<file path="config.mk">
export PLATFORM = ihp-sg13g2
export DESIGN_NAME = arp_lookup_arbiter
export DESIGN_NICKNAME = d
export VERILOG_FILES = /design/src/rtl/arp_lookup_arbiter.sv
export SDC_FILE = /design/constraint.sdc
export NUM_CORES = 1
export LEC_CHECK = 0
export ABC_CLOCK_PERIOD_IN_PS = 1400
export BUFFER_PORTS_ARGS = -buffer_cell sg13g2_buf_2
export CAP_MARGIN = 20
export CORE_ASPECT_RATIO = 0.9
export CORE_MARGIN = 20
export CORE_UTILIZATION = 31
export CTS_CLUSTER_DIAMETER = 30
export DETAILED_ROUTE_END_ITERATION = 10
export HOLD_SLACK_MARGIN = 0.15
export PLACE_DENSITY = 0.5
export SLEW_MARGIN = 10
export SYNTH_ARGS = -nofsm -noshare
export SYNTH_HDL_FRONTEND = slang
export SYNTH_SLANG_ARGS = --single-unit
</file>
<file path="constraint.sdc">
create_clock -name i_clk -period 1.4 [get_ports i_clk]
set_clock_uncertainty 0.2 [all_clocks]
set_input_delay 0 -clock i_clk [delete_from_list [all_inputs] [get_ports i_clk]]
set_output_delay 0 -clock i_clk [all_outputs]
set_load 0.01 [all_outputs]
</file>
<file path="src/rtl/arp_lookup_arbiter.sv">
// arp_lookup_arbiter: shares the single-port ARP table between two lookup requesters
//   (port 0 UDP TX, port 1 ICMP TX) and the ARP RX update source, serializing all table ops.
// Latency: lookup ready+seek 1 cycle after the request is seen in IDLE, response 1 cycle after
//   the table answers (or P_TIMEOUT+1 cycles after seek); update written 2 cycles after capture.
// Backpressure: requesters hold valid until a one-cycle ready pulse; no request is accepted while
//   o_busy; the single-entry update buffer overwrites on collision and pulses o_upd_drop.
// Ports: i_req*_*/o_req*_ready lookup handshake, o_rsp_* one-hot response, i_upd_* update input,
//   o_seek_*/o_updata_*/i_active_* table side, o_arp_req_* resolve request to ARP TX.
// Optional feature: define ARP_LOOKUP_ARB_MISS_REQ_EN to raise o_arp_req_valid on a miss or timeout.
module arp_lookup_arbiter #(
  parameter int P_TIMEOUT  = 32,
  parameter int P_UPD_HOLD = 16
) (
  input  logic        i_clk,
  input  logic        i_rst,
  input  logic        i_req0_valid,
  input  logic [31:0] i_req0_ip,
  output logic        o_req0_ready,
  input  logic        i_req1_valid,
  input  logic [31:0] i_req1_ip,
  output logic        o_req1_ready,
  output logic [1:0]  o_rsp_valid,
  output logic [47:0] o_rsp_mac,
  output logic        o_rsp_hit,
  input  logic        i_upd_valid,
  input  logic [31:0] i_upd_ip,
  input  logic [47:0] i_upd_mac,
  output logic        o_upd_drop,
  output logic [31:0] o_seek_ip,
  output logic        o_seek_valid,
  output logic [31:0] o_updata_ip,
  output logic [47:0] o_updata_mac,
  output logic        o_updata_valid,
  input  logic [47:0] i_active_mac,
  input  logic        i_active_valid,
  output logic [31:0] o_arp_req_ip,
  output logic        o_arp_req_valid,
  output logic        o_busy
);

  localparam int TW = $clog2(P_TIMEOUT + 1);
  localparam int HW = $clog2(P_UPD_HOLD + 1);
  localparam logic [47:0] MAC_NONE = 48'hFFFF_FFFF_FFFF;

  typedef enum logic [2:0] {S_IDLE, S_UPD, S_UPD_HOLD, S_SEEK, S_WAIT, S_RESP} state_t;

  state_t        state_q;
  logic          rr_q, port_q;
  logic [31:0]   ip_q;
  logic [TW-1:0] tcnt_q;
  logic [HW-1:0] hcnt_q;
  logic [47:0]   rsp_mac_q;
  logic          rsp_hit_q;
  logic [1:0]    rsp_valid_q;
  logic          ready0_q, ready1_q, seek_valid_q;
  logic          updata_valid_q;
  logic [31:0]   updata_ip_q;
  logic [47:0]   updata_mac_q;

  // single-entry update buffer
  logic          pend_q;
  logic [31:0]   pend_ip_q;
  logic [47:0]   pend_mac_q;
  logic          drop_q;

  logic upd_consume, gnt1, any_req, tmo, act_hit;

  assign upd_consume = (state_q == S_IDLE) && pend_q;
  assign any_req     = i_req0_valid | i_req1_valid;
  // rr_q = 1 favours port 1 when both requesters are valid
  assign gnt1        = i_req1_valid && (!i_req0_valid || rr_q);
  assign tmo         = (tcnt_q == TW'(P_TIMEOUT - 1));
  assign act_hit     = (i_active_mac != MAC_NONE);

  always_ff @(posedge i_clk) begin
    if (i_rst) begin
      pend_q     <= 1'b0;
      pend_ip_q  <= '0;
      pend_mac_q <= '0;
      drop_q     <= 1'b0;
    end else begin
      drop_q <= i_upd_valid && pend_q && !upd_consume;
      // a capture in the consuming cycle wins: the new pair stays pending
      if (i_upd_valid) begin
        pend_q     <= 1'b1;
        pend_ip_q  <= i_upd_ip;
        pend_mac_q <= i_upd_mac;
      end else if (upd_consume) begin
        pend_q <= 1'b0;
      end
    end
  end

  always_ff @(posedge i_clk) begin
    if (i_rst) begin
      state_q        <= S_IDLE;
      rr_q           <= 1'b0;
      port_q         <= 1'b0;
      ip_q           <= '0;
      tcnt_q         <= '0;
      hcnt_q         <= '0;
      rsp_mac_q      <= '0;
      rsp_hit_q      <= 1'b0;
      rsp_valid_q    <= '0;
      ready0_q       <= 1'b0;
      ready1_q       <= 1'b0;
      seek_valid_q   <= 1'b0;
      updata_valid_q <= 1'b0;
      updata_ip_q    <= '0;
      updata_mac_q   <= '0;
    end else begin
      ready0_q       <= 1'b0;
      ready1_q       <= 1'b0;
      seek_valid_q   <= 1'b0;
      updata_valid_q <= 1'b0;
      rsp_valid_q    <= '0;
      case (state_q)
        S_IDLE: begin
          if (pend_q) begin
            updata_valid_q <= 1'b1;
            updata_ip_q    <= pend_ip_q;
            updata_mac_q   <= pend_mac_q;
            state_q        <= S_UPD;
          // an update arriving this cycle will be pending next cycle and outranks lookups
          end else if (!i_upd_valid && any_req) begin
            port_q       <= gnt1;
            ip_q         <= gnt1 ? i_req1_ip : i_req0_ip;
            rr_q         <= ~gnt1;
            ready0_q     <= ~gnt1;
            ready1_q     <= gnt1;
            seek_valid_q <= 1'b1;
            state_q      <= S_SEEK;
          end
        end
        S_UPD: begin
          hcnt_q  <= '0;
          state_q <= S_UPD_HOLD;
        end
        S_UPD_HOLD: begin
          if (hcnt_q == HW'(P_UPD_HOLD - 1)) state_q <= S_IDLE;
          else                               hcnt_q  <= hcnt_q + HW'(1);
        end
        S_SEEK: begin
          tcnt_q  <= '0;
          state_q <= S_WAIT;
        end
        S_WAIT: begin
          if (i_active_valid || tmo) begin
            rsp_mac_q   <= i_active_valid ? i_active_mac : MAC_NONE;
            rsp_hit_q   <= i_active_valid && act_hit;
            rsp_valid_q <= port_q ? 2'b10 : 2'b01;
            state_q     <= S_RESP;
          end else begin
            tcnt_q <= tcnt_q + TW'(1);
          end
        end
        S_RESP:  state_q <= S_IDLE;
        default: state_q <= S_IDLE;
      endcase
    end
  end

  assign o_req0_ready   = ready0_q;
  assign o_req1_ready   = ready1_q;
  assign o_seek_valid   = seek_valid_q;
  assign o_seek_ip      = ip_q;
  assign o_rsp_valid    = rsp_valid_q;
  assign o_rsp_mac      = rsp_mac_q;
  assign o_rsp_hit      = rsp_hit_q;
  assign o_updata_valid = updata_valid_q;
  assign o_updata_ip    = updata_ip_q;
  assign o_updata_mac   = updata_mac_q;
  assign o_upd_drop     = drop_q;
  assign o_busy         = (state_q != S_IDLE);

`ifdef ARP_LOOKUP_ARB_MISS_REQ_EN
  logic arp_req_valid_q;

  // fires on the WAIT exit that produces a miss (all-ones answer or timeout)
  always_ff @(posedge i_clk) begin
    if (i_rst) arp_req_valid_q <= 1'b0;
    else       arp_req_valid_q <= (state_q == S_WAIT) && (i_active_valid || tmo) &&
                                  !(i_active_valid && act_hit);
  end

  assign o_arp_req_valid = arp_req_valid_q;
  assign o_arp_req_ip    = arp_req_valid_q ? ip_q : 32'h0;
`else
  assign o_arp_req_valid = 1'b0;
  assign o_arp_req_ip    = 32'h0;
`endif

endmodule

</file>
# After elaboration in Yosys (flattened, before gate mapping)
# Cells that the tools add are included.
[op_classes]
n_reduce_logical = 26
eq_ne = 12
n_bitwise = 7
addsub = 2
n_mux = 16
[ops]
columns = ["op", "n"]
rows = [
  ["$mux 48", 1],
  ["$ne 48x48->1 const B", 1],
  ["$mux 32", 1],
  ["$pmux 3 s5", 1],
  ["$mux 3", 4],
  ["$pmux 6 s2", 1],
  ["$pmux 5 s2", 1],
  ["$ne 2x2->1 const B", 4],
  ["$reduce_and 2->1", 4],
  ["$add 6x1->6 const B", 1],
  ["$eq 3x2->1 const B", 2],
  ["$eq 6x5->1 const B", 1],
  ["$logic_and 1x1->1", 6],
  ["$mux 6", 1],
  ["$not 1->1", 6],
  ["$reduce_and 3->1", 2],
  ["$reduce_bool 2->1", 3],
  ["$reduce_or 3->1", 2],
  ["$add 5x1->5 const B", 1],
  ["$eq 5x4->1 const B", 1],
  ["$mux 5", 1],
  ["$mux 1", 4],
  ["$reduce_or 4->1", 1],
  ["$eq 3x1->1 const B", 1],
  ["9 further kinds", 12],
]
[totals]
word_cells = 82
reg_bits = 265

# Logic depth before layout (Yosys ltp)
# Gate-level depths: netlist of run 1.
[logic_depth]
ltp_word = 5
ltp_mapped = 9

# Worst setup path after synthesis of run 1
# Ideal clock, no wire load.
[synth_timing]
kind = "register -> register"
start = "register state_q[0]"
end = "register updata_ip_q[31], in the netlist o_updata_ip[31]"
arrival_ns = 0.922
stages_incl_launch_ff = 10
setup_slack_ns = 0.152
period_less_slack_ns = 1.248
setup_time_ns = 0.126
t_required_ns = 1.074
path_cell_list = "dfrbpq_1 buf_16 or2_1 buf_4 nor2_2 and2_1 buf_8 buf_8 nand2_1 a21oi_1"
[synth_via]
elab_chain_cells = 2
[synth_lines]
columns = ["item", "line_no", "text"]
rows = [
  ["from (decl)", "47", "state_t state_q;"],
  ["from (signal assigned)", "96", "state_q <= S_IDLE;"],
  ["from (signal assigned)", "123", "state_q <= S_UPD;"],
  ["from (signal assigned)", "132", "state_q <= S_SEEK;"],
  ["$logic_not 3->1", "117", "case (state_q)"],
  ["$reduce_and 2->1 (no source line)", "-", ""],
  ["to (signal assigned)", "121", "updata_ip_q <= pend_ip_q;"],
  ["to (decl)", "57", "logic [31:0] updata_ip_q;"],
]
# No other way between the ends.
# A chain may end at the register's enable or synchronous reset.

==> out/results.ini, run 1 <==
[synth]
yosysUniqueCellTypes = 32
synth_warnings = 1
yosys.area.top_type = dfrbpq_1
synth-seq-area-share = 0.592
netlist_area_um2 = 21900
synthCells = 1280
synth-seq-cells = 265
synthTopCellsByArea = dfrbpq_1 59%, a21oi_1 9.2%, nand2_1 8.4%
avgSynthCellArea_um2 = 17.1
synth_top_area_frac = 0.592

[power]
irDropWorstVdd_mv = 35.7
pwr-share-seq = 0.365
clkPwrFrac = 0.538
finalPower_w = 0.0298
power.switching_w = 0.00522
combPwrFrac = 0.097
p_int_w = 0.0246
p_per_area_nw_per_um2 = 667
switching_share = 0.175
p_leak_nw = 2080

[cts]
cts_tree = done
clockBufferDepth = 3
numCtsBuffers = 106
cts_max_level = 4
clockRootBuffer = buf_16
clk_latency_ns = 0.31
clk_pin_slew_ns = 0.02
clock-sinks = 265

[grt]
grt_pass1_vias = 13400
grt_antenna_before_repair = 0
grt_pass1_wl_um = 93400
grt.total_usage = 0.0848
grt_max_degree = 17
grt.overflow.total = 0

[timing]
whs_ns = 0.100
tightest_slew_ns = 0.297
fin_crit_sh = 0.980
drv_fanout = 1
fin_ws_ns = 0.0287
fmax_mhz = 729
setup_viol = 0
slew_headroom = 0.882
rsz0062_at_grt = yes
final_max_slew_viol_count = 0
hold_viol_final = 0
fin_crit_ns = 1.37

[final_layout]
final_cell_mix = 702 x dlygate4sd3_1, 401 x buf_2, 265 x tiehi
final_cells = 2854
fillerInstances = 3284
final_area_um2 = 44700
layout-drive-gt1-share = 0.203
finish.net_count = 2984
synthToLayoutAreaGrowth_pct = 104
n_antenna_cell = 0
layout_commonest_cell = dlygate4sd3_1

[worst_setup_path]
crit_chain = dlygate4sd3_1 > buf_2 > dlygate4sd3_1 > nand2_1 > dlygate4sd3_1 > a21oi_1
critical_path.max_fanout = 1
endpoint_kind = flop
critPathLaunchType = input port
crit_type = in -> reg
slowest_stage = dlygate4sd3_1
cp_common_cell = dlygate4sd3_1
cp_num_buf_inv = 4
critPathTopFamily = buffers and inverters
required_ns = 1.39
crit_arrival_ns = 1.36
cpPeakStageDelay_ns = 0.40

[placement]
placed_cell_area_um2 = 27600
portBuffers = 366
place_inst = 1972
post-place-ws_ns = -0.0245
dp_hpwl_um = 43300
gp_congestion = 0.604

[routing]
dr.first_iter.drc_count = 551
routedWlPerCell_um = 24.0
num_vias = 13600
drc = 0
ant_nets = 0
first_pass_iters = 4
totalWireLength_um = 68500
avgViaCountPerCell = 4.78

[outcome]
outcome = complete, but fails checks
violations = max-fanout violations

[hold_path]
worstHoldPathType = in -> reg

[flow_run]
cap_violations = 0

[floorplanning]
rows = 66
dieArea_um2 = 93700
start_util = 0.314
core_area_um2 = 69800
die_width_um = 320
taps = 0
io_pins = 400
fp.dieH_um = 292

## power groups by stage
stage	clock (W)	combinational, W	sequential (W)
6_report	0.0160	0.00290	0.0109
4_1_cts	0.0161	0.00237	0.0109
3_5_place_dp	0	0.00164	0.0110
3_3_place_gp	0	0.00163	0.0110
5_1_grt	0.0166	0.00314	0.0109
2_1_floorplan	0	0.000964	0.0110
## sequential cells by signal, summed over array words and instances (netlist names), 2 cells and up
register,flops
state_q,3
o_updata_mac,48
tcnt_q,6
pend_ip_q,32
pend_mac_q,48
o_updata_ip,32
hcnt_q,5
o_rsp_mac,48
o_rsp_valid,2
o_seek_ip,32
## through the flow
| stage | setup TNS, ns | utilization |
|---|---|---|
| 6_report | 0 | 0.640 |
| 2_1_floorplan | 0 | - |
| 3_3_place_gp | -0.000165 | 0.395 |
| 4_1_cts | 0 | 0.576 |
| 5_1_grt | -0.296 | 0.640 |
| 3_5_place_dp | -0.175 | 0.395 |
## metal layers
| metal | routed length [um] | vias up | part of all wire | GRT usage |
|---|---|---|---|---|
| Metal1 | - | 7209 | - | - |
| Metal3 | 28300 | 216 | 0.41 | 0.134 |
| Metal4 | 1680 | 0 | 0.024 | 0.00215 |
| Metal5 | 0 | - | 0 | 0 |
| Metal2 | 38500 | 6220 | 0.56 | 0.211 |
## worst reg2reg max path: stages (launching register included)
cell      delay, ns
dfrbpq_1       0.17
or2_1          0.12
nor2_2         0.09
nand2_1        0.15
buf_4          0.16
buf_1          0.17
nand2_1        0.08
a21oi_1        0.07
## layout make-up
class	count	area, um^2	area share
repair buffers	1233	16400	0.366
clock inverters	58	359	0.00804
inverters	56	305	0.00682
tie cells	298	2160	0.0484
multi-input cells	826	7290	0.163
flip-flops and latches	265	13000	0.290
clock buffers	118	5240	0.117
## repair_timing
action,CTS,global route
gates resized for setup,1,13
setup buffers,0,3
setup endpoints to repair,15,97
hold endpoints to repair,265,192
hold buffers,430,275
pin swaps,0,5
## path summary, 6_finish.rpt
| path | depth (start not counted) | slack, ns | endpoint | from |
|---|---|---|---|---|
| worst min-delay path | 5 | 0.10 | pend_ip_q[20] | i_upd_valid |
| worst max register to register | 7 | 0.06 | o_updata_mac[30] | state_q[0] |
| worst min register to register | 2 | 0.11 | o_rsp_mac[43] | o_rsp_mac[43] |
| worst max-delay path | 6 | 0.03 | pend_mac_q[39] | i_upd_mac[39] |
## Yosys cell counts (all sizes together)
master / instances
nand3: 5
nand2b: 83
o21ai: 62
buf: 131
a221oi: 1
a21o: 3
a22oi: 3
nand2: 253
nand4: 13
and3: 4
dfrbpq: 265
nor3: 39
nor2b: 4
and4: 1
a21oi: 222
and2: 3
nor4: 5
or2: 5
inv: 56
mux2: 32
tielo: 1
nor2: 83
nand3b: 4
or3: 1
tiehi: 1
## logic make-up (layout without fill, tap and decap cells)
kind of cell | after synthesis | in the layout | synth area share
other | 2 | 298 | 0.000661
muxes | 32 | 32 | 0.0265
and+or+nand+nor | 503 | 503 | 0.184
AOI/OAI and AO/OA | 291 | 291 | 0.121
buffers and inverters | 187 | 1465 | 0.0760
DFF | 265 | 265 | 0.592
(Power assumes the default switching activity.)
==> run 2, diff against run 1 <==
--- a/config.mk
+++ b/config.mk
@@ -8,13 +8,13 @@
 export ABC_CLOCK_PERIOD_IN_PS = 1400
 export BUFFER_PORTS_ARGS = -buffer_cell sg13g2_buf_2
 export CAP_MARGIN = 20
-export CORE_ASPECT_RATIO = 0.9
+export CORE_ASPECT_RATIO = 0.75
 export CORE_MARGIN = 20
-export CORE_UTILIZATION = 31
+export CORE_UTILIZATION = 50
 export CTS_CLUSTER_DIAMETER = 30
 export DETAILED_ROUTE_END_ITERATION = 10
 export HOLD_SLACK_MARGIN = 0.15
-export PLACE_DENSITY = 0.5
+export PLACE_DENSITY = 0.76
 export SLEW_MARGIN = 10
 export SYNTH_ARGS = -nofsm -noshare
 export SYNTH_HDL_FRONTEND = slang
==> run 2 against run 1 <==
- synthesized area did not move
- the flow now stops in 5_1_grt
- synthesized cell count is the same
==> out/results.ini, run 2 <==
[synth]
synth-seq-area-share = 0.592  ; unchanged
synth_top_area_frac = 0.592  ; unchanged
yosysMostFrequentCell = dfrbpq_1  ; unchanged
yosysUniqueCellTypes = 32  ; unchanged
synthCells = 1280  ; unchanged
synth_warnings = 1  ; unchanged
synthFlopType = dfrbpq_1  ; unchanged
yosys.area.top_type = dfrbpq_1  ; unchanged
synth-seq-cells = 265  ; unchanged
ys_top_cells_by_count = 265 x dfrbpq_1, 253 x nand2_1, 222 x a21oi_1  ; unchanged
avgSynthCellArea_um2 = 17.1  ; unchanged
netlist_area_um2 = 21900  ; unchanged
synthTopCellsByArea = dfrbpq_1 59%, a21oi_1 9.2%, nand2_1 8.4%  ; unchanged

[placement]
portBuffers = 366  ; unchanged
dp_hpwl_um = 42700  ; was 43300 um
gp_congestion = 0.618  ; was 0.604

[cts]
numCtsBuffers = 81  ; was 106
clock-sinks = 265  ; unchanged
clockBufferDepth = 3  ; unchanged
cts_max_level = 4  ; unchanged
clockRootBuffer = buf_8  ; was buf_16

[grt]
grt_max_degree = 17
grt_antenna_before_repair = 1

[floorplanning]
io_pins = 400  ; unchanged
rows = 47  ; was 66
start_util = 0.512  ; was 0.314
fp.dieH_um = 221  ; was 292 um
die_width_um = 282  ; was 320 um

[timing]
postGrtWorstEndpoint = o_updata_mac[26]$_SDFFE_PP0P_/D
worstEndpointType = register data pin

[outcome]
lastStage = 5_1_grt
tool.error = [ERROR DPL-0033] detailed placement checks failed during check placement.
outcome = stopped before the end  ; was complete, but fails checks

[run 2: cell counts after synthesis]
No cell type changed its count.
[run 2: logic make-up after synthesis]
| family | synth area share |
|---|---|
| simple gates | 0.184 |
| compound gates | 0.121 |
| flops | 0.592 |
| buf+inv | 0.0760 |
| mux | 0.0265 |
| other cells | 0.000661 |
[run 2: per-stage QoR]
stage	setup slack (ns)	instance area (um^2)	TNS [ns]	instances
after CTS	-0.00947	38600	-0.0114	2518
after detailed placement	-0.0536	27500	-0.205	1972
after global placement	0.0636	27500	0	1971
after floorplan	0.152	24100	0	1576
[run 2: repair_timing]
action / in CTS
hold endpoints to repair: 265
setup buffers: 1
gates resized for setup: 3
pin swaps: 1
hold buffers: 420
endpoints found under the setup margin: 8
==> run 3, diff against run 2 <==
--- a/config.mk
+++ b/config.mk
@@ -8,13 +8,10 @@
 export ABC_CLOCK_PERIOD_IN_PS = 1400
 export BUFFER_PORTS_ARGS = -buffer_cell sg13g2_buf_2
 export CAP_MARGIN = 20
-export CORE_ASPECT_RATIO = 0.75
 export CORE_MARGIN = 20
-export CORE_UTILIZATION = 50
-export CTS_CLUSTER_DIAMETER = 30
+export CORE_UTILIZATION = 35
 export DETAILED_ROUTE_END_ITERATION = 10
-export HOLD_SLACK_MARGIN = 0.15
-export PLACE_DENSITY = 0.76
+export PLACE_DENSITY_LB_ADDON = 0.15
 export SLEW_MARGIN = 10
 export SYNTH_ARGS = -nofsm -noshare
 export SYNTH_HDL_FRONTEND = slang
==> run 3 against run 2 <==
- the flow now finishes, with violations (negative hold slack)
==> out/results.ini, run 3 (synthesis results as in run 1) <==
[final_layout]
layout_commonest_cell = buf_2
layout-drive-gt1-share = 0.217
final_cell_mix = 397 x buf_2, 265 x tiehi, 264 x dfrbpq_1
final_cells = 2263
multiInputGateArea_um2 = 7310
finish.net_count = 2455
synthToLayoutAreaGrowth_pct = 53.7
regArea_um2 = 13000
fin_util = 0.549
n_antenna_cell = 0
fillerInstances = 3360

[routing]
routedWlPerCell_um = 25.2
ant_nets = 0
dr.first_iter.drc_count = 383
wl_metal2_um = 30700
wl_metal4_um = 767
wl_metal3_um = 25700
drc = 0
avgViaCountPerCell = 4.89
first_pass_iters = 4
num_vias = 11100
totalWireLength_um = 57100

[grt]
grt_pass1_wl_um = 85100
grt.total_usage = 0.0864
grt_antenna_before_repair = 0
grt_pass1_vias = 12000
grt.overflow.total = 0
grt_max_degree = 9

[floorplanning]
taps = 0
dieArea_um2 = 84300
core_area_um2 = 61400
die_width_um = 290  ; was 282 um
fp.dieH_um = 290  ; was 221 um
rows = 65  ; was 47
start_util = 0.357  ; was 0.512
io_pins = 400  ; unchanged

[timing]
setup_viol = 0
final_max_slew_viol_count = 0
tightest_slew_ns = 0.242
hold_viol_final = 1
drv_fanout = 0
fin_crit_sh = 0.962
rsz0062_at_grt = no
fmax_mhz = 743
fin_crit_ns = 1.35
whs_ns = -0.00154
slew_headroom = 0.903
fin_ws_ns = 0.0537
setup_tns_ns = 0

[placement]
portBuffers = 366  ; unchanged
post-place-ws_ns = 0.0210  ; was -0.0536 ns
dp_hpwl_um = 42700  ; about the same
gp_congestion = 0.618  ; unchanged
place_inst = 1969  ; was 1972

[worst_setup_path]
crit_type = in -> reg
cp_common_cell = dlygate4sd3_1
crit_arrival_ns = 1.33
slowest_stage = dlygate4sd3_1
critPathTopFamily = buffers and inverters
cpPeakStageDelay_ns = 0.39
critical_path.max_fanout = 1
crit_chain = dlygate4sd3_1 > buf_2 > nand2_1 > dlygate4sd3_1 > a21oi_1 > dlygate4sd3_1
cp_num_buf_inv = 4
r2r_slack_ns = 0.10
critPathLaunchType = input port
endpoint_kind = flop
required_ns = 1.38

[cts]
cts_tree = done
clockRootBuffer = buf_8  ; unchanged
clk_latency_ns = 0.30
clockBufferDepth = 3  ; unchanged
clock-sinks = 265  ; unchanged
numCtsBuffers = 43  ; was 81
clk_pin_slew_ns = 0.03
cts_max_level = 3  ; was 4

[flow_run]
cap_violations = 0

[hold_path]
worstHoldPathType = in -> reg

[power]
p_leak_nw = 1990
p_per_area_nw_per_um2 = 595
irDropWorstVdd_mv = 14.9

[outcome]
violations = negative hold slack
outcome = complete, but fails checks  ; was stopped before the end

[run 3: metal layers]
metal | share of wire | GRT usage
Metal4 | 0.013 | 0.00107
Metal3 | 0.45 | 0.141
Metal5 | 0.000035 | 0
Metal2 | 0.54 | 0.211
[run 3: per-stage QoR]
step / area, um^2 / power [W] / hold slack, ns
after floorplan: 24100 / 0.0119 / -0.0942
after global placement: 27600 / 0.0126 / -0.0230
after detailed placement: 27600 / 0.0126 / -0.0207
after CTS: 33600 / 0.0201 / 0.00220
after global routing: 33700 / 0.0207 / 0.0142
final: 33700 / 0.0201 / -0.00154
[run 3: power by group]
part	total, W	switching [W]	internal [W]
Sequential	0.0109	0.000131	0.0107
Combinational	0.00213	0.00100	0.00113
Clock	0.00706	0.00235	0.00471
[run 3: what timing repair did]
item                                   4_1_cts  5_1_grt
gates resized for setup                      0       26
endpoints found under the hold margin      184        0
setup endpoints to repair                    0      121
hold buffers                               241        0
setup buffers                                0        2
[run 3: area by class of cell]
cell class,count,area share
flip-flops and latches,265,0.385
repair buffers,767,0.264
multi-input cells,826,0.217
tie cells,298,0.0641
clock buffers,50,0.0614
inverters,56,0.00904
clock inverters,1,0.000161
[run 3: worst min-delay path: cells and delay by family]
kind,cells,cell delay [ns]
buffers and inverters,4,0.38
AOI/OAI and AO/OA,1,0.05
[run 3: final timing paths]
path           startpoint  cells past startpoint               end
min reg2reg     tcnt_q[5]                      2         tcnt_q[5]
max reg2reg    state_q[0]                      8   o_updata_ip[14]
min                 i_rst                      5  o_updata_mac[24]
max          i_upd_mac[5]                      6     pend_mac_q[5]
==> run 4, diff against run 3 <==
--- a/config.mk
+++ b/config.mk
@@ -5,7 +5,7 @@
 export SDC_FILE = /design/constraint.sdc
 export NUM_CORES = 1
 export LEC_CHECK = 0
-export ABC_CLOCK_PERIOD_IN_PS = 1400
+export ABC_CLOCK_PERIOD_IN_PS = 1300
 export BUFFER_PORTS_ARGS = -buffer_cell sg13g2_buf_2
 export CAP_MARGIN = 20
 export CORE_MARGIN = 20
==> constraint.sdc (replaced) <==
create_clock -name i_clk -period 1.3 [get_ports i_clk]
set_clock_uncertainty 0.2 [all_clocks]
set_input_delay 0 -clock i_clk [delete_from_list [all_inputs] [get_ports i_clk]]
set_output_delay 0 -clock i_clk [all_outputs]
set_load 0.01 [all_outputs]
==> run 4 against run 3 <==
- the run ends with negative hold slack, negative setup slack unresolved
- design area grew 2.7%
- worst setup slack lost 0.063 ns
- clock-buffer cell count is the same
- clock power grew 7.5%
- flip-flop and latch count is the same
- via count grew 2.6%
- highest routed layer unchanged
- combinational power grew 20%
- worst hold slack gained 0.0012 ns
- routed wire length grew 2.2%
- global-route usage grew 0.081 points
- first-iteration DRC count grew 10%
==> out/results.ini, run 4 (synthesis results as in run 1) <==
[outcome]
outcome = complete, but fails checks  ; unchanged
violations = negative hold slack, negative setup slack  ; was negative hold slack

[cts]
clockBufferDepth = 3  ; unchanged
clockRootBuffer = buf_8  ; unchanged
clk_pin_slew_ns = 0.03  ; about the same
clock-sinks = 265  ; unchanged
cts_tree = done  ; unchanged
clk_latency_ns = 0.30  ; about the same
numCtsBuffers = 43  ; unchanged
cts_max_level = 3  ; unchanged

[timing]
fin_crit_ns = 1.31
setup_viol = 1  ; was 0
drv_fanout = 0  ; unchanged
fin_ws_ns = -0.00907  ; was 0.0537 ns
slew_headroom = 0.893  ; was 0.903
fin_crit_sh = 1.01
setup_tns_ns = -0.00907  ; was 0 ns
fmax_mhz = 764
hold_viol_final = 1  ; unchanged
rsz0062_at_grt = yes  ; was no
final_max_slew_viol_count = 0  ; unchanged
whs_ns = -0.000301  ; was -0.00154 ns
tightest_slew_ns = 0.268  ; was 0.242 ns

[grt]
gr-max-usage-layer = Metal2  ; unchanged
metal3_usage = 0.142  ; was 0.141
grt_pass1_vias = 12100  ; was 12.0k
grt_pass1_wl_um = 86300  ; was 85100 um
grt_antenna_before_repair = 0  ; unchanged
grt.overflow.total = 0  ; unchanged
grt_max_degree = 9  ; unchanged
grtUsagemetal2 = 0.214  ; was 0.211
grt_util_metal4 = 0.000203  ; was 0.00107
grt.total_usage = 0.0872  ; was 0.0864

[placement]
place_inst = 1981  ; was 1969
portBuffers = 366  ; unchanged
post-place-ws_ns = -0.0160  ; was 0.0210 ns
gp_congestion = 0.612  ; was 0.618
dp_hpwl_um = 42800  ; was 42700 um

[power]
switching_share = 0.174  ; about the same
combPwrFrac = 0.117  ; was 0.106
p_per_area_nw_per_um2 = 631  ; was 595 nW/um^2
power.switching_w = 0.00381  ; was 0.00348 W
pwr-share-seq = 0.536  ; was 0.542
finalPower_w = 0.0218  ; was 0.0201 W
irDropWorstVdd_mv = 13.6  ; was 14.9 mV
clkPwrFrac = 0.347  ; was 0.352
p_int_w = 0.0180  ; was 0.0166 W
p_leak_nw = 1940  ; was 1990 nW

[floorplanning]
start_util = 0.357  ; unchanged
taps = 0  ; unchanged
io_pins = 400  ; unchanged
dieArea_um2 = 84300  ; unchanged
rows = 65  ; unchanged
die_width_um = 290  ; unchanged
core_area_um2 = 61400  ; unchanged
fp.dieH_um = 290  ; unchanged

[final_layout]
synthToLayoutAreaGrowth_pct = 57.9  ; was 53.7%
layout-drive-gt1-share = 0.242  ; was 0.217
finish.net_count = 2486  ; was 2455
layout_commonest_cell = buf_2  ; unchanged
n_antenna_cell = 0  ; unchanged
final_cells = 2294  ; was 2263
final_cell_mix = 399 x buf_2, 265 x tiehi, 264 x dfrbpq_1  ; was 397 x buf_2, 265 x tiehi, 264 x dfrbpq_1

[routing]
routedWlPerCell_um = 25.4  ; was 25.2 um
ant_nets = 0  ; unchanged
avgViaCountPerCell = 4.95  ; was 4.89
first_pass_iters = 4  ; unchanged
totalWireLength_um = 58400  ; was 57100 um
drc = 0  ; unchanged
num_vias = 11300  ; was 11.1k
dr.first_iter.drc_count = 423  ; was 383

[flow_run]
cap_violations = 0  ; unchanged

[worst_setup_path]
critical_path.max_fanout = 2  ; was 1
cpPeakStageDelay_ns = 0.36  ; was 0.39 ns
endpoint_kind = flop  ; unchanged
critPathLaunchType = input port  ; unchanged
crit_chain = dlygate4sd3_1 > buf_2 > nand4_1 > nor4_1 > nand3_1 > a22oi_1 > nor2_1  ; was dlygate4sd3_1 > buf_2 > nand2_1 > dlygate4sd3_1 > a21oi_1 > dlygate4sd3_1
crit_type = in -> reg  ; unchanged
cp_num_buf_inv = 2  ; was 4
crit_arrival_ns = 1.29  ; was 1.33 ns
slowest_stage = dlygate4sd3_1  ; unchanged
critPathTopFamily = simple AND/OR/NAND/NOR gates  ; was buffers and inverters
required_ns = 1.28  ; was 1.38 ns

[hold_path]
worstHoldPathType = in -> reg  ; unchanged

==> run 4: changes by cell type in the layout (fill, tap and decap cells not counted), moves of 8 or more <==
cell and change:
a21oi_2 +18, buf_16 +8, nand2_2 +31, dlygate4sd3_1 +11, a21oi_1 -18, nand2_1 -31
==> run 4: power by group through the flow <==
stage / Combinational (W) / Sequential [W] / Clock [W]
after floorplan: 0.00104 / 0.0118 / 0
final: 0.00255 / 0.0117 / 0.00759
after detailed placement: 0.00189 / 0.0118 / 0
after global placement: 0.00188 / 0.0118 / 0
after CTS: 0.00237 / 0.0117 / 0.00773
after global routing: 0.00277 / 0.0117 / 0.00801
==> run 4: tightest hold or removal path: cells and delay by family <==
| kind | cells | cell delay, ns |
|---|---|---|
| simple gates | 1 | 0.10 |
| buf+inv | 3 | 0.31 |
| compound gates | 1 | 0.06 |
==> run 4: metrics by stage <==
| stage | instance area, um^2 | utilization |
|---|---|---|
| floorplan | 24100 | - |
| global placement | 27800 | 0.453 |
| detailed placement | 27800 | 0.453 |
| CTS | 34100 | 0.555 |
| global route | 34600 | 0.564 |
| finish | 34600 | 0.564 |
==> run 4: repair_timing <==
action | CTS | global route
hold buffers | 257 | 5
pin swaps | 0 | 27
endpoints found under the setup margin | 8 | 146
resized for setup | 2 | 92
endpoints found under the hold margin | 184 | 7
setup buffers | 0 | 9
cloned | 0 | 0
==> run 4: final timing paths <==
check | slack (ns) | start | to | cells past startpoint
setup / recovery | -0.009 | i_active_mac[23] | o_rsp_hit | 7
hold / removal | -0.0003 | i_upd_valid | pend_mac_q[42] | 5
setup reg to reg | 0.04 | state_q[1] | o_updata_mac[12] | 8
hold reg to reg | 0.07 | hcnt_q[4] | hcnt_q[4] | 2
==> run 4: layout make-up <==
class,count,area [um^2]
Fill cell,3372,26800
Sequential cell,265,13000
Timing Repair Buffer,798,9590
Inverter,56,305
Tie cell,298,2160
Clock buffer,50,2070
Multi-Input combinational cell,826,7520
Clock inverter,1,5.44
==> run 4: per-layer routing <==
| layer | routed length (um) | up-vias |
|---|---|---|
| Metal3 | 26100 | 154 |
| Metal4 | 853 | 4 |
| Metal1 | - | 6104 |
| Metal5 | 9 | - |
| Metal2 | 31400 | 5086 |
